Note: the PDK is modified. The flow below ran on ASAP7 with modified .lib files, in which the cells' delays, pin capacitances and power were randomly rescaled. The results are therefore not those of the original ASAP7. The other PDK files (.lef, .gds, wire RC) are unchanged.

### config.mk
export PLATFORM = asap7
export DESIGN_NAME = pingpong_frame_buf
export DESIGN_NICKNAME = d
export VERILOG_FILES = /design/src/rtl/pingpong_pkg.sv /design/src/rtl/pp_bank_mem.sv /design/src/rtl/pingpong_frame_buf.sv
export SDC_FILE = /design/constraint.sdc
export NUM_CORES = 1
export LEC_CHECK = 0
export ABC_CLOCK_PERIOD_IN_PS = 380
export BUFFER_PORTS_ARGS = -buffer_cell BUFx2_ASAP7_75t_R
export CAP_MARGIN = 20
export CORE_MARGIN = 1.5
export CORE_UTILIZATION = 60
export CORNER = WC
export CTS_CLUSTER_DIAMETER = 30
export DETAILED_ROUTE_END_ITERATION = 16
export PLACE_DENSITY = 0.8
export SLEW_MARGIN = 20
export SYNTH_ARGS = -nofsm -noshare
export SYNTH_HDL_FRONTEND = slang
export SYNTH_SLANG_ARGS = --single-unit
export WC_NLDM_LIB_FILES = /design/modified/asap7sc7p5t_AO_RVT_SS_nldm_211120.lib /design/modified/asap7sc7p5t_INVBUF_RVT_SS_nldm_220122.lib /design/modified/asap7sc7p5t_OA_RVT_SS_nldm_211120.lib /design/modified/asap7sc7p5t_SIMPLE_RVT_SS_nldm_211120.lib /design/modified/asap7sc7p5t_SEQ_RVT_SS_nldm_220123.lib
### constraint.sdc
# times in ps, capacitances in fF
create_clock -name clk -period 380 [get_ports clk]
set_clock_uncertainty 10 [all_clocks]
set_input_delay 19 -clock clk [delete_from_list [all_inputs] [get_ports clk]]
set_output_delay 19 -clock clk [all_outputs]
set_load 5 [all_outputs]
### src/rtl/pingpong_pkg.sv
// pingpong_pkg: shared FSM state type and bank count for the ping-pong frame buffer
package pingpong_pkg;
    typedef enum logic [1:0] {INIT, PUB, WAIT} state_t;
    localparam int NUM_BANKS = 2;
endpackage

### src/rtl/pp_bank_mem.sv
// pp_bank_mem: one frame bank, single write port and registered read port
module pp_bank_mem #(
    parameter int DATA_WIDTH = 16,
    parameter int ADDR_WIDTH = 3
) (
    input  logic                  clk,
    input  logic                  rst,
    input  logic                  i_we,
    input  logic [ADDR_WIDTH-1:0] i_waddr,
    input  logic [DATA_WIDTH-1:0] i_wdata,
    input  logic                  i_re,
    input  logic [ADDR_WIDTH-1:0] i_raddr,
    output logic [DATA_WIDTH-1:0] o_rdata
);
    logic [DATA_WIDTH-1:0] r_mem [2**ADDR_WIDTH];
    logic [DATA_WIDTH-1:0] r_rdata;
    always_ff @(posedge clk)
        if (i_we) r_mem[i_waddr] <= i_wdata;
    always_ff @(posedge clk)
        if (rst) r_rdata <= '0;
        else if (i_re) r_rdata <= r_mem[i_raddr];
    assign o_rdata = r_rdata;
endmodule

### src/rtl/pingpong_frame_buf.sv
// pingpong_frame_buf: two-bank frame buffer handing frames from a writer to a reader
module pingpong_frame_buf
    import pingpong_pkg::*;
#(
    parameter int DATA_WIDTH = 16,
    parameter int ADDR_WIDTH = 3,
    parameter int CNT_WIDTH  = 8
) (
    input  logic                  clk,
    input  logic                  reset,
    input  logic                  wr_en,
    input  logic [ADDR_WIDTH-1:0] wr_addr,
    input  logic [DATA_WIDTH-1:0] wr_data,
    input  logic                  wr_done,
    output logic                  wr_ready,
    input  logic                  rd_en,
    input  logic [ADDR_WIDTH-1:0] rd_addr,
    input  logic                  rd_done,
    output logic [DATA_WIDTH-1:0] rd_data,
    output logic                  rd_valid,
    output logic                  rd_bank,
    output logic [CNT_WIDTH-1:0]  frame_cnt,
    output logic                  wr_drop
);
    state_t                r_state, w_next;
    logic                  r_rd_bank, r_rd_sel, r_wr_drop, w_swap, w_rd_fire;
    logic [CNT_WIDTH-1:0]  r_frame_cnt;
    logic [DATA_WIDTH-1:0] w_bank_rdata [NUM_BANKS];

    always_comb begin
        w_swap = (r_state == INIT && wr_done) || (r_state == PUB && wr_done && rd_done) ||
                 (r_state == WAIT && rd_done);
        w_next = (r_state == PUB && wr_done && !rd_done) ? WAIT : (w_swap ? PUB : r_state);
    end

    assign wr_ready  = r_state != WAIT;
    assign rd_valid  = r_state != INIT;
    assign w_rd_fire = rd_en && rd_valid;

    always_ff @(posedge clk) begin
        if (reset) begin
            r_state     <= INIT;
            r_rd_bank   <= 1'b0;
            r_rd_sel    <= 1'b0;
            r_frame_cnt <= '0;
            r_wr_drop   <= 1'b0;
        end else begin
            r_state <= w_next;
            if (w_swap) r_rd_bank <= ~r_rd_bank;
            if (w_swap) r_frame_cnt <= r_frame_cnt + CNT_WIDTH'(1);
            if (wr_en && !wr_ready) r_wr_drop <= 1'b1;
            // output mux follows the bank that was actually read, not the post-swap one
            if (w_rd_fire) r_rd_sel <= r_rd_bank;
        end
    end

    for (genvar b = 0; b < NUM_BANKS; b++) begin : g_bank
        pp_bank_mem #(.DATA_WIDTH(DATA_WIDTH), .ADDR_WIDTH(ADDR_WIDTH)) u_mem (
            .clk     (clk),
            .rst     (reset),
            .i_we    (wr_en && wr_ready && !reset && (r_rd_bank != 1'(b))),
            .i_waddr (wr_addr),
            .i_wdata (wr_data),
            .i_re    (w_rd_fire && (r_rd_bank == 1'(b))),
            .i_raddr (rd_addr),
            .o_rdata (w_bank_rdata[b])
        );
    end

    assign rd_data   = w_bank_rdata[r_rd_sel];
    assign rd_bank   = r_rd_bank;
    assign frame_cnt = r_frame_cnt;
    assign wr_drop   = r_wr_drop;
endmodule
### asap7_excerpts/config.mk
# Excerpt of asap7/config.mk
# The design's config.mk overrides what is set with ?=.
export DONT_USE_CELLS          = *x1p*_ASAP7* *xp*_ASAP7*
export DONT_USE_CELLS          += SDF* ICG*
export IO_PLACER_H             ?= M4
export IO_PLACER_V             ?= M5
export PLACE_DENSITY ?= 0.60
export MIN_ROUTING_LAYER       ?= M2
export MIN_CLK_ROUTING_LAYER   ?= M4
export MAX_ROUTING_LAYER       ?= M7
### asap7_excerpts/tech.lef
# Excerpt of asap7/lef/asap7_tech_1x_201209.lef
LAYER M2
  TYPE ROUTING ;
  DIRECTION HORIZONTAL ;
  WIDTH 0.018 ;
  PITCH 0.045 0.036 ;
END M2
LAYER M3
  TYPE ROUTING ;
  DIRECTION VERTICAL ;
  PITCH 0.036 ;
  WIDTH 0.018 ;
END M3
LAYER M4
  TYPE ROUTING ;
  DIRECTION HORIZONTAL ;
  PITCH 0.048 ;
  WIDTH 0.024 ;
END M4
LAYER M5
  TYPE ROUTING ;
  DIRECTION VERTICAL ;
  PITCH 0.048 ;
  WIDTH 0.024 ;
END M5
LAYER M6
  TYPE ROUTING ;
  DIRECTION HORIZONTAL ;
  PITCH 0.064 ;
  WIDTH 0.032 ;
END M6
LAYER M7
  TYPE ROUTING ;
  DIRECTION VERTICAL ;
  PITCH 0.064 ;
  WIDTH 0.032 ;
  TYPE ROUTING ;
  DIRECTION VERTICAL ;
END M7
# Excerpt of asap7/lef/asap7sc7p5t_28_R_1x_220121a.lef
SITE asap7sc7p5t
  CLASS CORE ;
  SIZE 0.054 BY 0.270 ;
END asap7sc7p5t
### asap7_excerpts/setRC.tcl
# Excerpt of asap7/setRC.tcl
# kohm/um and fF/um, for estimates until the routed wires are extracted.
set_layer_rc -layer M2 -resistance 4.62311E-02 -capacitance 1.84542E-01
set_layer_rc -layer M3 -resistance 3.63251E-02 -capacitance 1.53955E-01
set_layer_rc -layer M4 -resistance 2.03083E-02 -capacitance 1.89434E-01
set_layer_rc -layer M5 -resistance 1.93005E-02 -capacitance 1.71593E-01
set_layer_rc -layer M6 -resistance 1.18619E-02 -capacitance 1.76146E-01
set_layer_rc -layer M7 -resistance 1.25311E-02 -capacitance 1.47030E-01
set_wire_rc -signal -resistance 3.23151E-02 -capacitance 1.73323E-01
set_wire_rc -clock -resistance 5.13971E-02 -capacitance 1.44549E-01
### asap7_excerpts/modified/cells.lib
/* modified .lib: these are not the original PDK's values */
/* Excerpt of the modified library that the flow read. It holds, for a selection of cell families,
   the type with the most instances after synthesis (run 1). It also covers part of the worst setup
   path after layout (run 1). Some of that path's arcs have their delay table, with only the index
   points near the path's slews and loads. Further tables are examples, with their first few index
   points only. All files have the units and conditions of the first. Other cells, attributes and
   tables are omitted. */
/* /design/modified/asap7sc7p5t_AO_RVT_SS_nldm_211120.lib (modified) */
library (asap7sc7p5t_AO_RVT_SS_nldm_211120) {
  delay_model : table_lookup;
  capacitive_load_unit (1,ff);
  leakage_power_unit : "1pW";
  time_unit : "1ps";
  voltage_unit : "1V";
  input_threshold_pct_fall : 50;
  input_threshold_pct_rise : 50;
  nom_voltage : 0.63;
  output_threshold_pct_fall : 50;
  output_threshold_pct_rise : 50;
  slew_lower_threshold_pct_fall : 10;
  slew_lower_threshold_pct_rise : 10;
  slew_upper_threshold_pct_fall : 90;
  slew_upper_threshold_pct_rise : 90;
  lu_table_template (delay_template_7x7_x1) {
    variable_1 : input_net_transition;
    variable_2 : total_output_net_capacitance;
  }
  power_lut_template (power_template_7x7_x1) {
    variable_1 : input_transition_time;
    variable_2 : total_output_net_capacitance;
  }
  cell (AO21x1_ASAP7_75t_R) {
    area : 0.08748;
    leakage_power () {
      value : 1148.81;
    }
    pin (Y) {
      direction : output;
      function : "(A1 * A2) + (B)";
      timing () {
        related_pin : "A2";
        timing_sense : positive_unate;
        timing_type : combinational;
        cell_rise (delay_template_7x7_x1) {
          index_1 ("40, 80, 160");
          index_2 ("0.72, 1.44");
          values ( \
            "27.4925, 31.6446", \
            "33.4286, 37.6594", \
            "41.985, 46.3487" \
          );
        }
      }
      internal_power () {
        related_pin : "B";
        when : "(!A1 * !A2)";
        rise_power (power_template_7x7_x1) {
          index_1 ("5, 10");
          index_2 ("0.72, 1.44");
          values ( \
            "0.0677053, 0.0699263", \
            "0.0657441, 0.0680511" \
          );
        }
      }
    }
    pin (A1) {
      direction : input;
      capacitance : 0.607117;
      rise_capacitance : 0.607117;
      fall_capacitance : 0.598331;
    }
    pin (A2) {
      direction : input;
      capacitance : 0.623337;
      rise_capacitance : 0.623057;
      fall_capacitance : 0.623337;
    }
    pin (B) {
      direction : input;
      capacitance : 0.624386;
      rise_capacitance : 0.619902;
      fall_capacitance : 0.624386;
    }
  }
}
/* /design/modified/asap7sc7p5t_INVBUF_RVT_SS_nldm_220122.lib (modified) */
library (asap7sc7p5t_INVBUF_RVT_SS_nldm_211120) {
  lu_table_template (delay_template_7x7_x1) {
    variable_1 : input_net_transition;
    variable_2 : total_output_net_capacitance;
  }
  cell (BUFx2_ASAP7_75t_R) {
    area : 0.0729;
    leakage_power () {
      value : 2093.35;
    }
    pin (Y) {
      direction : output;
      function : "A";
      timing () {
        related_pin : "A";
        timing_sense : positive_unate;
        timing_type : combinational;
        cell_rise (delay_template_7x7_x1) {
          index_1 ("10, 20, 40, 80, 160");
          index_2 ("1.44, 2.88, 5.76");
          values ( \
            "17.8869, 21.5054, 28.007", \
            "20.33, 23.9159, 30.4911", \
            "24.9574, 28.5572, 35.1386", \
            "31.8876, 35.5888, 42.2564", \
            "41.4329, 45.3606, 52.079" \
          );
        }
      }
    }
    pin (A) {
      direction : input;
      capacitance : 0.59767;
      rise_capacitance : 0.59767;
      fall_capacitance : 0.597522;
    }
  }
  cell (BUFx5_ASAP7_75t_R) {
    area : 0.11664;
    pin (Y) {
      direction : output;
      function : "A";
      timing () {
        related_pin : "A";
        timing_sense : positive_unate;
        timing_type : combinational;
        cell_rise (delay_template_7x7_x1) {
          index_1 ("10, 20, 40");
          index_2 ("23.04, 46.08");
          values ( \
            "39.9344, 60.3245", \
            "42.407, 62.7991", \
            "47.2984, 67.7683" \
          );
        }
      }
    }
    pin (A) {
      direction : input;
      capacitance : 0.693267;
      rise_capacitance : 0.693215;
      fall_capacitance : 0.693267;
    }
  }
  cell (INVx1_ASAP7_75t_R) {
    area : 0.04374;
    leakage_power () {
      value : 643.514;
    }
    pin (Y) {
      direction : output;
      function : "!A";
      timing () {
        related_pin : "A";
        timing_sense : negative_unate;
        timing_type : combinational;
        cell_rise (delay_template_7x7_x1) {
          index_1 ("20, 40");
          index_2 ("5.76, 11.52, 23.04");
          values ( \
            "39.5938, 70.1231, 131.236", \
            "45.9378, 76.3744, 137.265" \
          );
        }
      }
    }
    pin (A) {
      direction : input;
      capacitance : 0.607704;
      rise_capacitance : 0.607704;
      fall_capacitance : 0.607018;
    }
  }
}
/* /design/modified/asap7sc7p5t_OA_RVT_SS_nldm_211120.lib (modified) */
library (asap7sc7p5t_OA_RVT_SS_nldm_211120) {
  lu_table_template (delay_template_7x7_x1) {
    variable_1 : input_net_transition;
    variable_2 : total_output_net_capacitance;
  }
  cell (OA211x2_ASAP7_75t_R) {
    area : 0.11664;
    leakage_power () {
      value : 3120.16;
    }
    pin (Y) {
      direction : output;
      function : "(A1 * B * C) + (A2 * B * C)";
      timing () {
        related_pin : "A1";
        timing_sense : positive_unate;
        timing_type : combinational;
        cell_rise (delay_template_7x7_x1) {
          index_1 ("5, 10, 20");
          index_2 ("1.44, 2.88");
          values ( \
            "36.3205, 42.5841", \
            "37.6525, 43.9007", \
            "40.4954, 46.7618" \
          );
        }
      }
    }
    pin (A1) {
      direction : input;
      capacitance : 0.479669;
      rise_capacitance : 0.477057;
      fall_capacitance : 0.479669;
    }
    pin (A2) {
      direction : input;
      capacitance : 0.510287;
      rise_capacitance : 0.510287;
      fall_capacitance : 0.50981;
    }
    pin (B) {
      direction : input;
      capacitance : 0.386839;
      rise_capacitance : 0.386839;
      fall_capacitance : 0.381531;
    }
    pin (C) {
      direction : input;
      capacitance : 0.397665;
      rise_capacitance : 0.397665;
      fall_capacitance : 0.390365;
    }
  }
}
/* /design/modified/asap7sc7p5t_SIMPLE_RVT_SS_nldm_211120.lib (modified) */
library (asap7sc7p5t_SIMPLE_RVT_SS_nldm_211120) {
  lu_table_template (delay_template_7x7_x1) {
    variable_1 : input_net_transition;
    variable_2 : total_output_net_capacitance;
  }
  power_lut_template (power_template_7x7_x1) {
    variable_1 : input_transition_time;
    variable_2 : total_output_net_capacitance;
  }
  cell (AND2x2_ASAP7_75t_R) {
    area : 0.08748;
    leakage_power () {
      value : 3432.86;
    }
    pin (Y) {
      direction : output;
      function : "(A * B)";
    }
    pin (A) {
      direction : input;
      capacitance : 0.460921;
      rise_capacitance : 0.460921;
      fall_capacitance : 0.450269;
    }
    pin (B) {
      direction : input;
      capacitance : 0.5051;
      rise_capacitance : 0.504585;
      fall_capacitance : 0.5051;
    }
  }
  cell (AND3x1_ASAP7_75t_R) {
    area : 0.08748;
    pin (Y) {
      direction : output;
      function : "(A * B * C)";
      timing () {
        related_pin : "A";
        timing_sense : positive_unate;
        timing_type : combinational;
        cell_rise (delay_template_7x7_x1) {
          index_1 ("20, 40, 80");
          index_2 ("0.72, 1.44");
          values ( \
            "26.5609, 30.8459", \
            "30.8389, 35.1104", \
            "37.4155, 41.8038" \
          );
        }
      }
    }
    pin (A) {
      direction : input;
      capacitance : 0.565128;
      rise_capacitance : 0.563457;
      fall_capacitance : 0.565128;
    }
    pin (B) {
      direction : input;
      capacitance : 0.526467;
      rise_capacitance : 0.526467;
      fall_capacitance : 0.517044;
    }
    pin (C) {
      direction : input;
      capacitance : 0.525653;
      rise_capacitance : 0.525653;
      fall_capacitance : 0.514409;
    }
  }
  cell (NAND2x1_ASAP7_75t_R) {
    area : 0.08748;
    leakage_power () {
      value : 775.124;
    }
    pin (Y) {
      direction : output;
      function : "(!A) + (!B)";
      timing () {
        related_pin : "A";
        timing_sense : negative_unate;
        timing_type : combinational;
        cell_rise (delay_template_7x7_x1) {
          index_1 ("5, 10");
          index_2 ("0.72, 1.44, 2.88");
          values ( \
            "9.81253, 12.9239, 19.0157", \
            "10.8904, 14.0285, 20.1455" \
          );
        }
      }
      internal_power () {
        related_pin : "B";
        rise_power (power_template_7x7_x1) {
          index_1 ("5, 10");
          index_2 ("0.72, 1.44");
          values ( \
            "0.148641, 0.15329", \
            "0.142536, 0.148357" \
          );
        }
      }
    }
    pin (A) {
      direction : input;
      capacitance : 1.13763;
      rise_capacitance : 1.13763;
      fall_capacitance : 1.09768;
    }
    pin (B) {
      direction : input;
      capacitance : 1.13707;
      rise_capacitance : 1.13695;
      fall_capacitance : 1.13707;
    }
  }
  cell (NOR2x1_ASAP7_75t_R) {
    area : 0.08748;
    leakage_power () {
      value : 1122.6;
    }
    pin (Y) {
      direction : output;
      function : "(!A * !B)";
      timing () {
        related_pin : "A";
        timing_sense : negative_unate;
        timing_type : combinational;
        cell_rise (delay_template_7x7_x1) {
          index_1 ("5, 10");
          index_2 ("0.72, 1.44");
          values ( \
            "7.39069, 9.85524", \
            "8.2557, 10.7385" \
          );
        }
      }
    }
    pin (A) {
      direction : input;
      capacitance : 1.04363;
      rise_capacitance : 1.01353;
      fall_capacitance : 1.04363;
    }
    pin (B) {
      direction : input;
      capacitance : 1.06078;
      rise_capacitance : 1.06078;
      fall_capacitance : 1.05886;
    }
  }
  cell (OR3x1_ASAP7_75t_R) {
    area : 0.08748;
    leakage_power () {
      value : 1862.7;
    }
    pin (Y) {
      direction : output;
      function : "(A) + (B) + (C)";
      timing () {
        related_pin : "A";
        timing_sense : positive_unate;
        timing_type : combinational;
        cell_rise (delay_template_7x7_x1) {
          index_1 ("5, 10");
          index_2 ("0.72, 1.44, 2.88");
          values ( \
            "13.8606, 17.3719, 24.1005", \
            "15.1171, 18.6458, 25.406" \
          );
        }
      }
    }
    pin (A) {
      direction : input;
      capacitance : 0.713933;
      rise_capacitance : 0.713933;
      fall_capacitance : 0.712971;
    }
    pin (B) {
      direction : input;
      capacitance : 0.664174;
      rise_capacitance : 0.655602;
      fall_capacitance : 0.664174;
    }
    pin (C) {
      direction : input;
      capacitance : 0.664851;
      rise_capacitance : 0.653237;
      fall_capacitance : 0.664851;
    }
  }
  cell (XNOR2x2_ASAP7_75t_R) {
    area : 0.16038;
    leakage_power () {
      value : 3443.96;
    }
    pin (Y) {
      direction : output;
      function : "(A * B) + (!A * !B)";
      timing () {
        related_pin : "A";
        timing_sense : positive_unate;
        timing_type : combinational;
        when : "B";
        cell_rise (delay_template_7x7_x1) {
          index_1 ("5, 10, 20");
          index_2 ("1.44, 2.88, 5.76");
          values ( \
            "30.6146, 36.2645, 46.0266", \
            "31.8851, 37.5371, 47.3001", \
            "34.3892, 40.0308, 49.7969" \
          );
        }
      }
    }
    pin (A) {
      direction : input;
      capacitance : 1.03752;
      rise_capacitance : 1.03658;
      fall_capacitance : 1.03752;
    }
    pin (B) {
      direction : input;
      capacitance : 0.98761;
      rise_capacitance : 0.98761;
      fall_capacitance : 0.889695;
    }
  }
}
/* /design/modified/asap7sc7p5t_SEQ_RVT_SS_nldm_220123.lib (modified) */
library (asap7sc7p5t_SEQ_RVT_SS_nldm_220123) {
  lu_table_template (delay_template_7x7) {
    variable_1 : input_net_transition;
    variable_2 : total_output_net_capacitance;
  }
  power_lut_template (passive_power_template_7x1) {
    variable_1 : input_transition_time;
  }
  cell (DFFHQNx1_ASAP7_75t_R) {
    area : 0.2916;
    leakage_power () {
      value : 4816.81;
    }
    pin (QN) {
      direction : output;
      function : "IQN";
      timing () {
        related_pin : "CLK";
        timing_sense : non_unate;
        timing_type : rising_edge;
        cell_fall (delay_template_7x7) {
          index_1 ("10, 20");
          index_2 ("0.72, 1.44");
          values ( \
            "64.3881, 71.9447", \
            "67.6813, 75.2378" \
          );
        }
      }
    }
    pin (CLK) {
      direction : input;
      capacitance : 0.687823;
      rise_capacitance : 0.687713;
      fall_capacitance : 0.687823;
      internal_power () {
        when : "(!D * !QN)";
        fall_power (passive_power_template_7x1) {
          index_1 ("5, 10, 20");
          values ( \
            "0.361042, 0.359359, 0.356082" \
          );
        }
      }
    }
    pin (D) {
      direction : input;
      capacitance : 0.808078;
      rise_capacitance : 0.808078;
      fall_capacitance : 0.798732;
    }
    ff (IQN,IQNN) {
      clocked_on : "CLK";
      next_state : "!D";
    }
  }
}
(results with the modified .lib)
# Yosys cells after proc, flatten, opt, wreduce, memory -nomap -nowiden
# Memories as Yosys holds them, arrays and structs flattened. A register that Yosys moved wholly into a read port is not among the register bits.
# Index checks and enable logic that the tools add are counted.
# classes
n_addsub	1
n_lt_le_gt_ge	1
eq_ne	3
muxes	9
n_bitwise	2
reduce_logical	22
# op_table
operator	count
2-to-1 mux 16 bit	3
logical AND 1 bit	13
adder 8 x 1 -> 8 bit, second input constant	1
2-to-1 mux 1 bit	4
2-to-1 mux 2 bit	2
nonzero test 2 bit	2
zero test 1 bit	3
== test 2 x 1 -> 1 bit, second input constant	1
== test 2 bit, second input constant	1
greater-or-equal comparator 2 bit, second input constant	1
zero test 2 bit	1
logical OR 1 bit	2
!= test 2 bit, second input constant	1
inverter 1 -> 2 bit	1
OR reduction 2 bit	1
inverter 1 bit	1
# totals
register_bits	13
ramBits	256
input_bits	28
output_inout_bits	28
wordCells	46
mem_count	2
# mem_list
memory	words	word_bits	rd	rd_clocked_by_memory_dff	write_ports	line	text
g_bank[0].u_mem.r_mem	8	16	1	1	1	pp_bank_mem.sv:15	logic [DATA_WIDTH-1:0] r_mem [2**ADDR_WIDTH];
g_bank[1].u_mem.r_mem	8	16	1	1	1	pp_bank_mem.sv:15	

# Logic depth before layout (Yosys ltp)
# Gate-level depths: netlist (run 1).
# depth
depth_word	7
depth_mapped	9
mapped_depth_nobuf	5

# Hierarchy
# From an unflattened synthesis (run 1), not the netlist that was laid out.
# hier_totals
cells_unflattened	1469
area_unflattened_um2	199.513
# modules_own_cells
module	instances	cells_per_inst	area_per_inst_um2	seq_area_each_um2
pp_bank_mem	2	680	93.531	41.990
pingpong_frame_buf	1	109	12.451	3.791

# Worst setup path before layout (run 1)
# OpenSTA, ideal clock, no wires.
# synth_timing
path_type	register to register
start	reg r_rd_bank, in the netlist rd_bank
end	mem g_bank[1].u_mem.r_mem[5][11]
setup_ps	26.0
arrival_time_ps	317.6
t_required_ps	344.0
setup_slack_ps	26.4
path_stages_with_launch	7
n_path_buf	2
synth_period_minus_slack_ps	353.6
cell_sequence	DFFHQNx1 INVx1 BUFx2 OR5x1 BUFx2 NAND2x1 OA21x2
# synth_via
elab_chain_len	4
# synth_lines
item	line	text
from (decl)	pingpong_frame_buf.sv:26	logic r_rd_bank, r_rd_sel, r_wr_drop, w_swap, w_rd_fire;
from (signal assigned)	pingpong_frame_buf.sv:49	if (w_swap) r_rd_bank <= ~r_rd_bank;
inverter 1 bit	pingpong_frame_buf.sv:61	.i_we (wr_en && wr_ready && !reset && (r_rd_bank != 1'(b))),
logical AND 1 bit	pingpong_frame_buf.sv:61	
2-to-1 mux 1 bit	pp_bank_mem.sv:18	if (i_we) r_mem[i_waddr] <= i_wdata;
2-to-1 mux 1 bit (not written as such)	pp_bank_mem.sv:18	
to (decl)	pp_bank_mem.sv:15	
# No other way between the ends.

# Final worst setup path (run 1)
# layout_timing
start	reg r_rd_bank, in the netlist rd_bank
end	mem g_bank[0].u_mem.r_mem[1][9]
# layout_via
elab_chain_len	3
# layout_lines
item	line
logical AND 1 bit	pingpong_frame_buf.sv:61
2-to-1 mux 1 bit	pp_bank_mem.sv:18
2-to-1 mux 1 bit (not written as such)	pp_bank_mem.sv:18
to (decl)	pp_bank_mem.sv:15
# No other way between the ends.

# Use of the excerpt's cells after synthesis (run 1)
# synth_cells_by_type
cell	count	total_area_um2
DFFHQNx1	301	87.772
AO21x1	226	19.770
NAND2x1	182	15.921
NOR2x1	179	15.659
INVx1	143	6.255
OA211x2	98	11.431
BUFx2	91	6.634
AND2x2	41	3.587
OR3x1	19	1.662
AND3x1	15	1.312
XNOR2x2	5	0.802
types not in the excerpt (17)	230	25.807
all cells	1530	196.611

# Slew, load and delay along the final worst setup path (run 1)
# With extracted wires. A load is pins plus wire; the timer also models wire resistance, so a delay can differ from the table's value at that load.
# layout_launch
path_type	register to register
launch_clock_arrival_ps	94.5
# layout_arcs
cell	arc	edges	input_wire_delay_ps	input_slew_ps	fanout	load_fF	cell_delay_ps	out_arrival_ps
DFFHQNx1	CLK to QN	rise to fall	0.0	16.8	2	1.39	73.5	168.0
INVx1	A to Y	fall to rise	0.1	35.6	11	9.72	64.8	232.9
BUFx2	A to Y	rise to rise	1.5	124.0	5	3.56	42.5	276.9
AND3x1	A to Y	rise to rise	0.2	23.7	1	1.36	31.1	308.2
BUFx5	A to Y	rise to rise	0.2	22.2	32	31.65	37.2	345.5
AO21x1	A2 to Y	rise to rise	25.7	106.1	1	0.65	35.8	407.0
BUFx2	A to Y	rise to rise	0.0	14.8	1	0.93	17.8	424.8
# layout_path_end
arrival_time_ps	424.9
t_required_ps	445.8
setup_slack_ps	20.9

(results with the modified .lib)
==> results of run 1 <==
cells in the final DEF (no fill, tap or decap), types with 21 or more instances in the layout:
master,netlist,layout
DFFHQNx1,301,300
NOR2x1,179,179
BUFx2,91,158
OA21x2,83,83
AND2x2,41,41
INVx1,143,143
BUFx8,0,36
BUFx5,0,21
OA211x2,98,98
NAND2x1,182,182
AO21x1,226,226
cells in the mapped netlist, drive strengths merged:
library cell / n
AND2: 41
OR2: 2
AO32: 16
OR3: 19
AND3: 15
AND4: 19
AO211: 1
AO21: 226
DFFHQN: 301
OA21: 83
NAND2: 182
NOR2: 179
XNOR2: 5
OR4: 18
OAI21: 3
OA22: 1
BUF: 129
AO22: 16
OR5: 5
OA211: 98
AOI22: 16
AND5: 5
INV: 149
AOI21: 1
worst max-delay path, delay by kind of cell, from the launching register on:
family                 cells  cell delay [ps]
buffers and inverters      4              162
flip-flops                 1               74
AO/OA/AOI/OAI              1               36
AND/OR/NAND/NOR            1               31
metrics by stage:
step / instances / util / hold slack, ps / worst slack (ps) / instance area [µm²]
after floorplan: 1530 / - / 18.5 / 26.4 / 197
after global placement: 1632 / 0.617 / 44.8 / 39.2 / 199
after detailed placement: 1632 / 0.617 / 46.2 / 32.1 / 199
after CTS: 1778 / 0.667 / 0.167 / 11.9 / 215
after global routing: 1781 / 0.668 / 1.35 / 13.9 / 215
final: 1781 / 0.668 / 4.18 / 20.9 / 215
flip-flops by register name, summed over array words and instances, names as in the netlist:
register,cells
frame_cnt,8
g_bank.u_mem.o_rdata,32
g_bank.u_mem.r_mem,256
r_rd_sel,1
r_state,2
rd_bank,1
wr_drop,1
area by class of cell:
| type | instances | area share |
|---|---|---|
| multi-input cells | 951 | 0.426 |
| inverters | 149 | 0.0307 |
| clock buffers | 63 | 0.0472 |
| repair buffers | 183 | 0.0694 |
| clock inverters | 2 | 0.000677 |
| flip-flops and latches | 301 | 0.408 |
| well taps | 132 | 0.0179 |
worst paths after layout:
path	slack (ps)	endpoint
worst min register to register	73	g_bank[1].u_mem.o_rdata[12]
worst min-delay path	4	g_bank[0].u_mem.r_mem[1][5]
worst max-delay path	21	g_bank[0].u_mem.r_mem[1][9]
worst max register to register	21	g_bank[0].u_mem.r_mem[1][9]
cells by family after synthesis:
| kind of cell | count (synthesis) | synth area share |
|---|---|---|
| compound gates | 461 | 0.238 |
| simple gates | 485 | 0.224 |
| buf+inv | 278 | 0.0869 |
| flops | 301 | 0.446 |
| xor+xnor | 5 | 0.00408 |
metal layers:
metal	GRT usage	vias up	part of all wire
M2	0.260	7221	0.38
M6	0	0	0
M5	0.0206	0	0.025
M4	0.0217	95	0.12
M3	0.211	776	0.47
M1	-	5288	-
M7	0	-	0
power groups by stage:
stage,clock [mW],combinational [mW],sequential [mW]
floorplan,0,0.454,1.00
global placement,0,0.495,1.01
detailed placement,0,0.502,1.01
CTS,0.796,0.525,1.00
global route,0.822,0.556,1.01
finish,0.794,0.528,0.999
repair_timing:
item | CTS | global route
hold endpoints to repair | 280 | 5
hold buffers | 81 | 2
setup buffers | 0 | 1
gates resized for setup | 0 | 0
endpoints found under the setup margin | 0 | 4
==> results.md, run 1 <==
- Tot GR Track Use: 0.106
- # port buffers: between 50 and 60
- DRC marker count from the first detailed-route iteration: around 290
- Hold Violations, Final: 0
- CTS tree: done
- Row count: 66
- TNS Setup: 0 ps
- Yosys top cell area share: 0.446
- Crit path cell chain: INVx1 -> BUFx2 -> AND3x1 -> BUFx5 -> AO21x1 -> BUFx2
- Vias post-DR: about 13000
- Clock tree buffer depth: 3
- Outcome: complete, no violations
- Total die area: between 400 and 500 µm²
- Nets: 1654
- Hold Path Depth: 4
- Die W: ~21 µm
- CP Capture Type: register
- PwrDens: roughly 11000 nW/µm²
- CP Class: reg -> reg
- Endpoints failing setup: 0
- Peak VDD IR: slightly below 3000 µV
- Combinational group share of total power: 0.227
- M3 WL post-DR: 1890 µm
- CP startpoint: rd_bank
- Fmax: approximately 2800 MHz
- Register area: between 80 and 90 µm²
- Total core area: roughly 320 µm²
- Average wire per standard cell: between 2 and 2.5 µm
- Multi-input combinational cell area: between 90 and 100 µm²
- Int Pwr: around 1.6 mW
- Initial Utilization: 0.610
- Worst hold start: wr_data[5]
- Sequential share of power: 0.430
- Crit share post-route: 0.945
- Final GP Congestion: approximately 0.56
- Yosys cell types: 28
- RSZ-0062 raised after global routing: false
- H-tree Lvls: 2
- Worst Tran Pin Value: around 170 ps
- # diodes: 0
- M2 wire length: 1530 µm
- Most frequent CP cell: BUFx2
- Syn Area/Cell: approximately 0.13 µm²
- Post-synthesis net count: ~1600
- Share of cells above drive strength 1: 0.298
- Congestion Overflow GR: 0
- Maxcap violations: 0
- Cells after Synth: roughly 1500
- First-pass DRT Iterations: 4
- DP HPWL: 2480 µm
- CP Max Fanout: 32
- Root Buffer Master: BUFx4
- Clk sinks: around 300
- Synth top area cells: DFFHQNx1, AO21x1, NAND2x1
- CP arrival: 425 ps
- Hold Path Class: in -> reg
- Top Ports: 56
- Clock transition at the registers of the reported paths: approximately 18 ps
- Slew HR: 0.477
- Lkg Pwr: about 3100 nW
- Total CTS buffers: 40
- Total wire length: 3980 µm
- DRC violations left: 0
- Synth warnings: 1
- Worst-Skew Late Latency: roughly 95 ps
- Routed Antenna Nets: 0
- Design Power: 2.32 mW
- Minimum clock period: between 300 and 400 ps
- Number of fillers in the final layout: approximately 1600
- Vias in the first global route: roughly 12000
- Crit Reg-Reg Startpoint: rd_bank
- Psw: approximately 0.75 mW
- CP required: about 450 ps
- Switching power share of the total: 0.322
- Crit path launch type: register
- Die height: 21.1 µm
- Synth area leader: DFFHQNx1
- Routed wl M4: around 460 µm
- Fin. max-slew vios: 0
- Via-to-Cell Ratio: ~7.5
- R2R cell count: 6
- Worst path max stage delay: around 74 ps
- Area added between synthesis and finish: 9.47%
- Post-synthesis sequential area ratio: 0.446
- Largest net degree at the start of global routing: 55
- Synth Register Bits: 301
- Slowest cell on crit path: DFFHQNx1
- First-pass GRT wire length: between 6000 and 7000 µm
- Clock power frac: 0.342
- Cell area after synthesis: about 200 µm²
No activity file was read; power rests on OpenSTA's default activity.
==> inputs of run 2 (changes only) <==
- REMOVE_ABC_BUFFERS: default -> 1
- SYNTH_HIERARCHICAL: default -> 1
- SYNTH_MINIMUM_KEEP_SIZE: default -> 0
(results with the modified .lib)
==> run 2 against run 1 <==
Synthesized cell count decreased by 4.0%. Combinational power barely moved. Final cell count fell by 2.6%. Clock power is 0.5% lower. Clock-buffer cell count down 1. Sequential share of layout area fell by 0.30 points. Via count is 1.8% lower. Register-to-register slack lost 3 ps. Global-route usage fell by 0.61 points. Setup slack lost 5.1 ps. Critical path depth decreased by 3. Flip-flop and latch count unchanged.
==> results.md, run 2 <==
- Design Power: 2.31 mW (-0.42%)
- Total die area: 451 µm² (+1.3%)
- Share of cells above drive strength 1: 0.369 (+0.0710)
- Yosys cell types: 25 (-11%)
- Worst-Skew Late Latency: 95 ps (about the same)
- Top_reg_cell synth: DFFHQNx1
- Tot GR Track Use: 0.0996 (-0.00607)
- Total CTS buffers: 40 (unchanged)
- Minimum clock period: 364 ps (+5.10 ps)
- TNS Setup: 0 ps (unchanged)
- # port buffers: 55 (unchanged)
- Combinational group share of total power: 0.229 (+0.002)
- Nets: 1605 (-3.0%)
- Synth area leader: DFFHQNx1
- DRC marker count from the first detailed-route iteration: 261 (-11%)
- Crit path launch type: register
- Root Buffer Master: BUFx4
- Clock transition at the registers of the reported paths: 17 ps (about the same)
- Slew HR: 0.327 (-0.150)
- Yosys top cell area share: 0.440 (-0.00649)
- DRC violations left: 0 (unchanged)
- Min Hold Slack: 6.31 ps (+2.13 ps)
- CP Class: reg -> out
- Vias in the first global route: 11900 (-0.92%)
- Post-synth top cells: DFFHQNx1, AO21x1, OA21x2
- Crit share post-route: 0.958 (+0.0134)
- Largest net degree at the start of global routing: 69 (+25%)
- Commonest non-fill, non-tap cell in the layout: DFFHQNx1
- Final GP Congestion: 0.571 (+2.3%)
- Psw: 0.741 mW (-0.91%)
- Outcome: complete, no violations
- Via-to-Cell Ratio: 7.58 (+0.88%)
- PwrDens: 10700 nW/µm² (-1.1%)
- Clock power frac: 0.342 (about the same)
- First-pass DRT Iterations: 4 (unchanged)
- Hold Violations, Final: 0 (unchanged)
- Util after Layout: 0.659 (-0.00909)
- Lkg Pwr: 3320 nW (+6.5%)
- Clk sinks: 301 (unchanged)
- Cell area after synthesis: 200 µm² (+1.5%)
- Synth top area cells: DFFHQNx1, AO21x1, OAI21x1
- Post-CTS setup buffer count: 0 (unchanged)
- Hold_buf cts: 80 (-1.2%)
- CP arrival: 335 ps (-90 ps)
- Maxcap violations: 0 (unchanged)
- CP Max Fanout: 16 (-50%)
- Async S/R FF share, synth: 0 (unchanged)
- Syn Area/Cell: 0.136 µm² (+5.7%)
- Die height: 21.2 µm (+0.63%)
- Die W: 21.2 µm (+0.63%)
- Largest register by flop count: g_bank.u_mem/r_mem
- Clock tree buffer depth: 3 (unchanged)
- Total wire length: 3750 µm (-5.9%)
- Initial Utilization: 0.606 (-0.00385)
- Area added between synthesis and finish: 8.67%
- H-tree Lvls: 2 (unchanged)
- Cells after Synth: 1469 (-4.0%)
- CP required: 351 ps (-95 ps)
- Worst Tran Pin Value: 215 ps (+47.9 ps)
- Average wire per standard cell: 2.16 µm (-3.3%)
- Fin. max-slew vios: 0 (unchanged)
- RSZ-0062 raised after global routing: false
- CTS tree: done
- Synth Register Bits: 301 (unchanged)
- First-pass GRT wire length: 6020 µm (-3.4%)
- Routed Antenna Nets: 0 (unchanged)
- Row count: 67 (+1.5%)
- Place WS: 32.2 ps (+0.112 ps)
- Int Pwr: 1.57 mW (-0.20%)
- Endpoints failing setup: 0 (unchanged)
- Congestion Overflow GR: 0 (unchanged)
- Fmax: 2750 MHz (-1.4%)
- Peak VDD IR: 3300 µV (+11%)
- Most common cell in the netlist: DFFHQNx1
- Synth warnings: 34 (+33)
- CP Capture Type: primary output
- Hold Path Class: in -> reg
- Final Worst Setup Slack: 15.8 ps (-5.10 ps)
- Post_cts resized: 0 (unchanged)
- Post-synthesis sequential area ratio: 0.440 (-0.00649)
- Most frequent cells in the layout: DFFHQNx1, AO21x1, OA21x2
- DP HPWL: 2310 µm (-6.7%)
- Top Ports: 56 (unchanged)
- # diodes: 0 (unchanged)
- Vias post-DR: 13100 (-1.8%)
- Sequential share of power: 0.429 (about the same)
- Switching power share of the total: 0.320 (-0.00159)
- Total core area: 329 µm² (+2.1%)
- Max FFs per register: 256 (unchanged)
run 2: cell types whose count changed in the layout (fill, tap and decap cells not counted), sizes merged, moves of 16 or more:
cell / before / now
AO22: 16 / 0
AO32: 16 / 0
NAND2: 182 / 120
AOI22: 16 / 0
AO21: 226 / 189
OAI21: 3 / 135
OA211: 98 / 7
AO222: 0 / 32
NOR2: 179 / 143
OA21: 83 / 150
INV: 151 / 63
OR2: 2 / 100
AOI21: 1 / 34
run 2: path summary, 6_finish.rpt:
check | startpoint | end | slack [ps] | cells past startpoint
hold reg to reg | g_bank[1].u_mem/r_mem[6][6] | g_bank[1].u_mem/r_mem[6][6] | 76 | 2
setup reg to reg | r_state[1] | g_bank[0].u_mem/r_mem[0][13] | 18 | 8
setup / recovery | r_rd_sel | rd_data[5] | 16 | 3
hold / removal | rd_done | r_state[1] | 6 | 6
run 2: kinds of logic after synthesis:
| family | synth area share |
|---|---|
| compound gates | 0.291 |
| xor+xnor | 0.00161 |
| buf+inv | 0.0685 |
| flops | 0.440 |
| simple gates | 0.199 |
run 2: cell type report:
cell class	instances	area (µm²)
clock buffer	62	10.0
clock inverter	3	0.233
fill	1653	112
inverter	60	2.71
multi-input combinational	999	98.1
sequential	301	87.8
tap	134	3.91
timing repair buffer	175	14.1
run 2: worst max-delay path, stage by stage, from the launching register on:
cell and delay (ps):
DFFHQNx1 74, INVx1 86, AO21x1 46, BUFx2 31
run 2: per-stage QoR:
stage,instance area (µm²),cells
floorplan,189,1360
finish,217,1734
CTS,217,1734
global placement,201,1589
detailed placement,201,1589
global route,217,1734
run 2: metal layers:
metal,up-vias,wire length (µm),GRT usage
M1,5181,-,-
M5,0,55,0.0139
M2,7263,1610,0.257
M4,60,336,0.0195
M7,-,0,0
M6,0,0,0
M3,637,1750,0.194
run 2: power groups by stage:
stage | Sequential (mW) | Combinational (mW) | Clock, mW
detailed placement | 1.01 | 0.503 | 0
global route | 1.00 | 0.558 | 0.818
floorplan | 0.994 | 0.431 | 0
finish | 0.992 | 0.529 | 0.790
global placement | 1.00 | 0.496 | 0
CTS | 0.992 | 0.529 | 0.793
==> inputs of run 3 (changes only) <==
- ABC_CLOCK_PERIOD_IN_PS: 380 -> 360
- clock period: 380 -> 360 ps (I/O delays scaled with it)
(results with the modified .lib)
==> run 3 against run 2 <==
Clock-buffer cell count is 7 higher. Routed wire length is 0.24% higher. Critical endpoint is now g_bank[1].u_mem/r_mem[5][2]. Critical path depth is 5 higher. Flip-flop and latch count stayed put. Design area is 1.1% higher. Sequential power is 6% higher.
==> results.md, run 3 (synthesized netlist as in run 2, its figures left out) <==
- Util after Layout: 0.666 (+0.00726)
- Clk sinks: 301 (unchanged)
- Area added between synthesis and finish: 9.87%
- Nets: 1615 (+0.62%)
- CP Max Fanout: 32 (+16)
- DP HPWL: 2340 µm (+1.2%)
- Root Buffer Master: BUFx4
- CP arrival: 420 ps (+84 ps)
- Via-to-Cell Ratio: 7.53 (-0.61%)
- Initial Utilization: 0.606 (unchanged)
- Worst Tran Pin Value: 227 ps (+12.2 ps)
- Minimum clock period: 353 ps
- Vias in the first global route: 12000 (+0.025%)
- Row count: 67 (unchanged)
- Total core area: 329 µm² (unchanged)
- Vias post-DR: 13200 (+0.37%)
- Fin. max-slew vios: 0 (unchanged)
- Psw: 0.790 mW (+6.6%)
- # port buffers: 55 (unchanged)
- DRC violations left: 0 (unchanged)
- Clock power frac: 0.354 (+0.012)
- Routed Antenna Nets: 0 (unchanged)
- Placed Cells incl. Taps: 1595 (+0.38%)
- Die W: 21.2 µm (unchanged)
- Largest register by flop count: g_bank.u_mem/r_mem
- Switching power share of the total: 0.317 (-0.00350)
- Int Pwr: 1.70 mW (+8.4%)
- FF-to-FF setup slack: 7 ps (-12 ps)
- Lkg Pwr: 3380 nW (+2.0%)
- H-tree Lvls: 2 (unchanged)
- First-pass DRT Iterations: 4 (unchanged)
- Clock tree buffer depth: 3 (unchanged)
- Average wire per standard cell: 2.15 µm (-0.73%)
- Endpoints failing setup: 0 (unchanged)
- Maxcap violations: 0 (unchanged)
- Fmax: between 2000 and 3000 MHz
- Top Ports: 56 (unchanged)
- # diodes: 0 (unchanged)
- Final Worst Setup Slack: 6.54 ps (-9.28 ps)
- Total die area: 451 µm² (unchanged)
- CP Capture Type: register
- Design Power: 2.49 mW (+7.8%)
- Routed wl M4: 394 µm (+17%)
- Hold Path Class: in -> reg
- Multi-input combinational cell area: 98.1 µm² (unchanged)
- Total CTS buffers: 40 (unchanged)
- Clock transition at the registers of the reported paths: 18 ps (about the same)
- Crit path launch type: register
- Worst hold start: reset
- Max FFs per register: 256 (unchanged)
- Reg2reg end: g_bank[1].u_mem/r_mem[5][2]
- Worst-Skew Late Latency: 96 ps (about the same)
- Worst path max stage delay: 72 ps (-13 ps)
- Share of cells above drive strength 1: 0.377 (+0.00849)
- Most frequent cells in the layout: DFFHQNx1, AO21x1, BUFx2
- Sequential share of power: 0.420 (-0.009)
- CTS tree: done
- Slowest cell on crit path: DFFHQNx1
- Largest net degree at the start of global routing: 44 (-36%)
- PwrDens: 11400 nW/µm² (+6.6%)
- Peak VDD IR: 3670 µV (+11%)
- DRC marker count from the first detailed-route iteration: 266 (+1.9%)
- M2 wire length: 1530 µm (-4.9%)
- Final GP Congestion: 0.566 (-0.96%)
- M3 WL post-DR: 1780 µm (+1.4%)
- Total wire length: 3760 µm (+0.24%)
- Commonest non-fill, non-tap cell in the layout: DFFHQNx1
- Fin cells: 1751 (+0.98%)
- First-pass GRT wire length: 6020 µm (unchanged)
- Register area: 87.8 µm² (unchanged)
- Congestion Overflow GR: 0 (unchanged)
- Hold Violations, Final: 0 (unchanged)
- R2R cell count: 8 (unchanged)
- Outcome: complete, no violations
- CP Class: reg -> reg
- Min Hold Slack: 4.61 ps (-1.70 ps)
- Place WS: 12.5 ps (-19.6 ps)
- Crit path cell chain: INVx1 -> NAND2x1 -> AND4x1 -> BUFx2 -> AND4x1 -> BUFx8 -> AO21x1 -> BUFx2
- Crit Reg-Reg Startpoint: r_state[1]
- Tot GR Track Use: 0.0990 (-0.000575)
- Crit share post-route: 0.982
- CP required: 426 ps (+75 ps)
- Number of fillers in the final layout: 1642 (-0.67%)
- Slew HR: 0.289 (-0.0380)
- Worst hold path endpoint: frame_cnt[6]
- Die height: 21.2 µm (unchanged)
- Hold Path Depth: 6 (unchanged)
- Combinational group share of total power: 0.226 (-0.003)
## run 3: per-stage QoR
step / setup TNS, ps / cell area [µm²]
2_1_floorplan: -28714 / 189
3_3_place_gp: 0 / 202
3_5_place_dp: 0 / 202
4_1_cts: 0 / 219
5_1_grt: -0.461 / 219
6_report: 0 / 219
## run 3: layout make-up
| type | instances | share of cell area |
|---|---|---|
| clock buffer | 69 | 0.0500 |
| clock inverter | 3 | 0.00106 |
| inverter | 60 | 0.0126 |
| multi-input combinational | 999 | 0.447 |
| sequential | 301 | 0.400 |
| tap | 134 | 0.0178 |
| timing repair buffer | 185 | 0.0707 |
## run 3: worst max-delay path by stage
stage,from,end,slack (ps),cells after the start
after floorplan,r_state[0],g_bank[0].u_mem/o_rdata[0],-119,5
after global placement,r_state[1],g_bank[1].u_mem/r_mem[2][7],15,8
after detailed placement,r_state[1],g_bank[0].u_mem/r_mem[4][11],13,8
after CTS,r_rd_sel,rd_data[5],0.2,3
after global routing,r_state[1],g_bank[1].u_mem/r_mem[1][8],-0.3,8
final,r_state[1],g_bank[1].u_mem/r_mem[5][2],7,8
## run 3: what timing repair did
action,4_1_cts,5_1_grt
resized for setup,0,9
endpoints found under the hold margin,271,0
setup endpoints to repair,0,37
setup buffers,0,1
hold buffers,83,0
## run 3: routing by layer
metal / vias up / track usage / share of wire
M1: 5208 / - / -
M2: 7275 / 0.248 / 0.41
M3: 638 / 0.196 / 0.47
M4: 68 / 0.0224 / 0.10
M5: 0 / 0.0146 / 0.016
M6: 0 / 0 / 0
M7: - / 0 / 0
## run 3: critical path, delay by kind of cell (launching register included)
family	cells	cell delay (ps)
buffers and inverters	4	101
AOI/OAI and AO/OA	1	33
DFF	1	72
and+or+nand+nor	3	100
## run 3: power by group through the flow
stage	logic, mW	registers [mW]	clock network (mW)
final	0.562	1.05	0.883
after global routing	0.592	1.06	0.912
after CTS	0.561	1.05	0.885
after detailed placement	0.533	1.06	0
after global placement	0.525	1.06	0
after floorplan	0.455	1.05	0
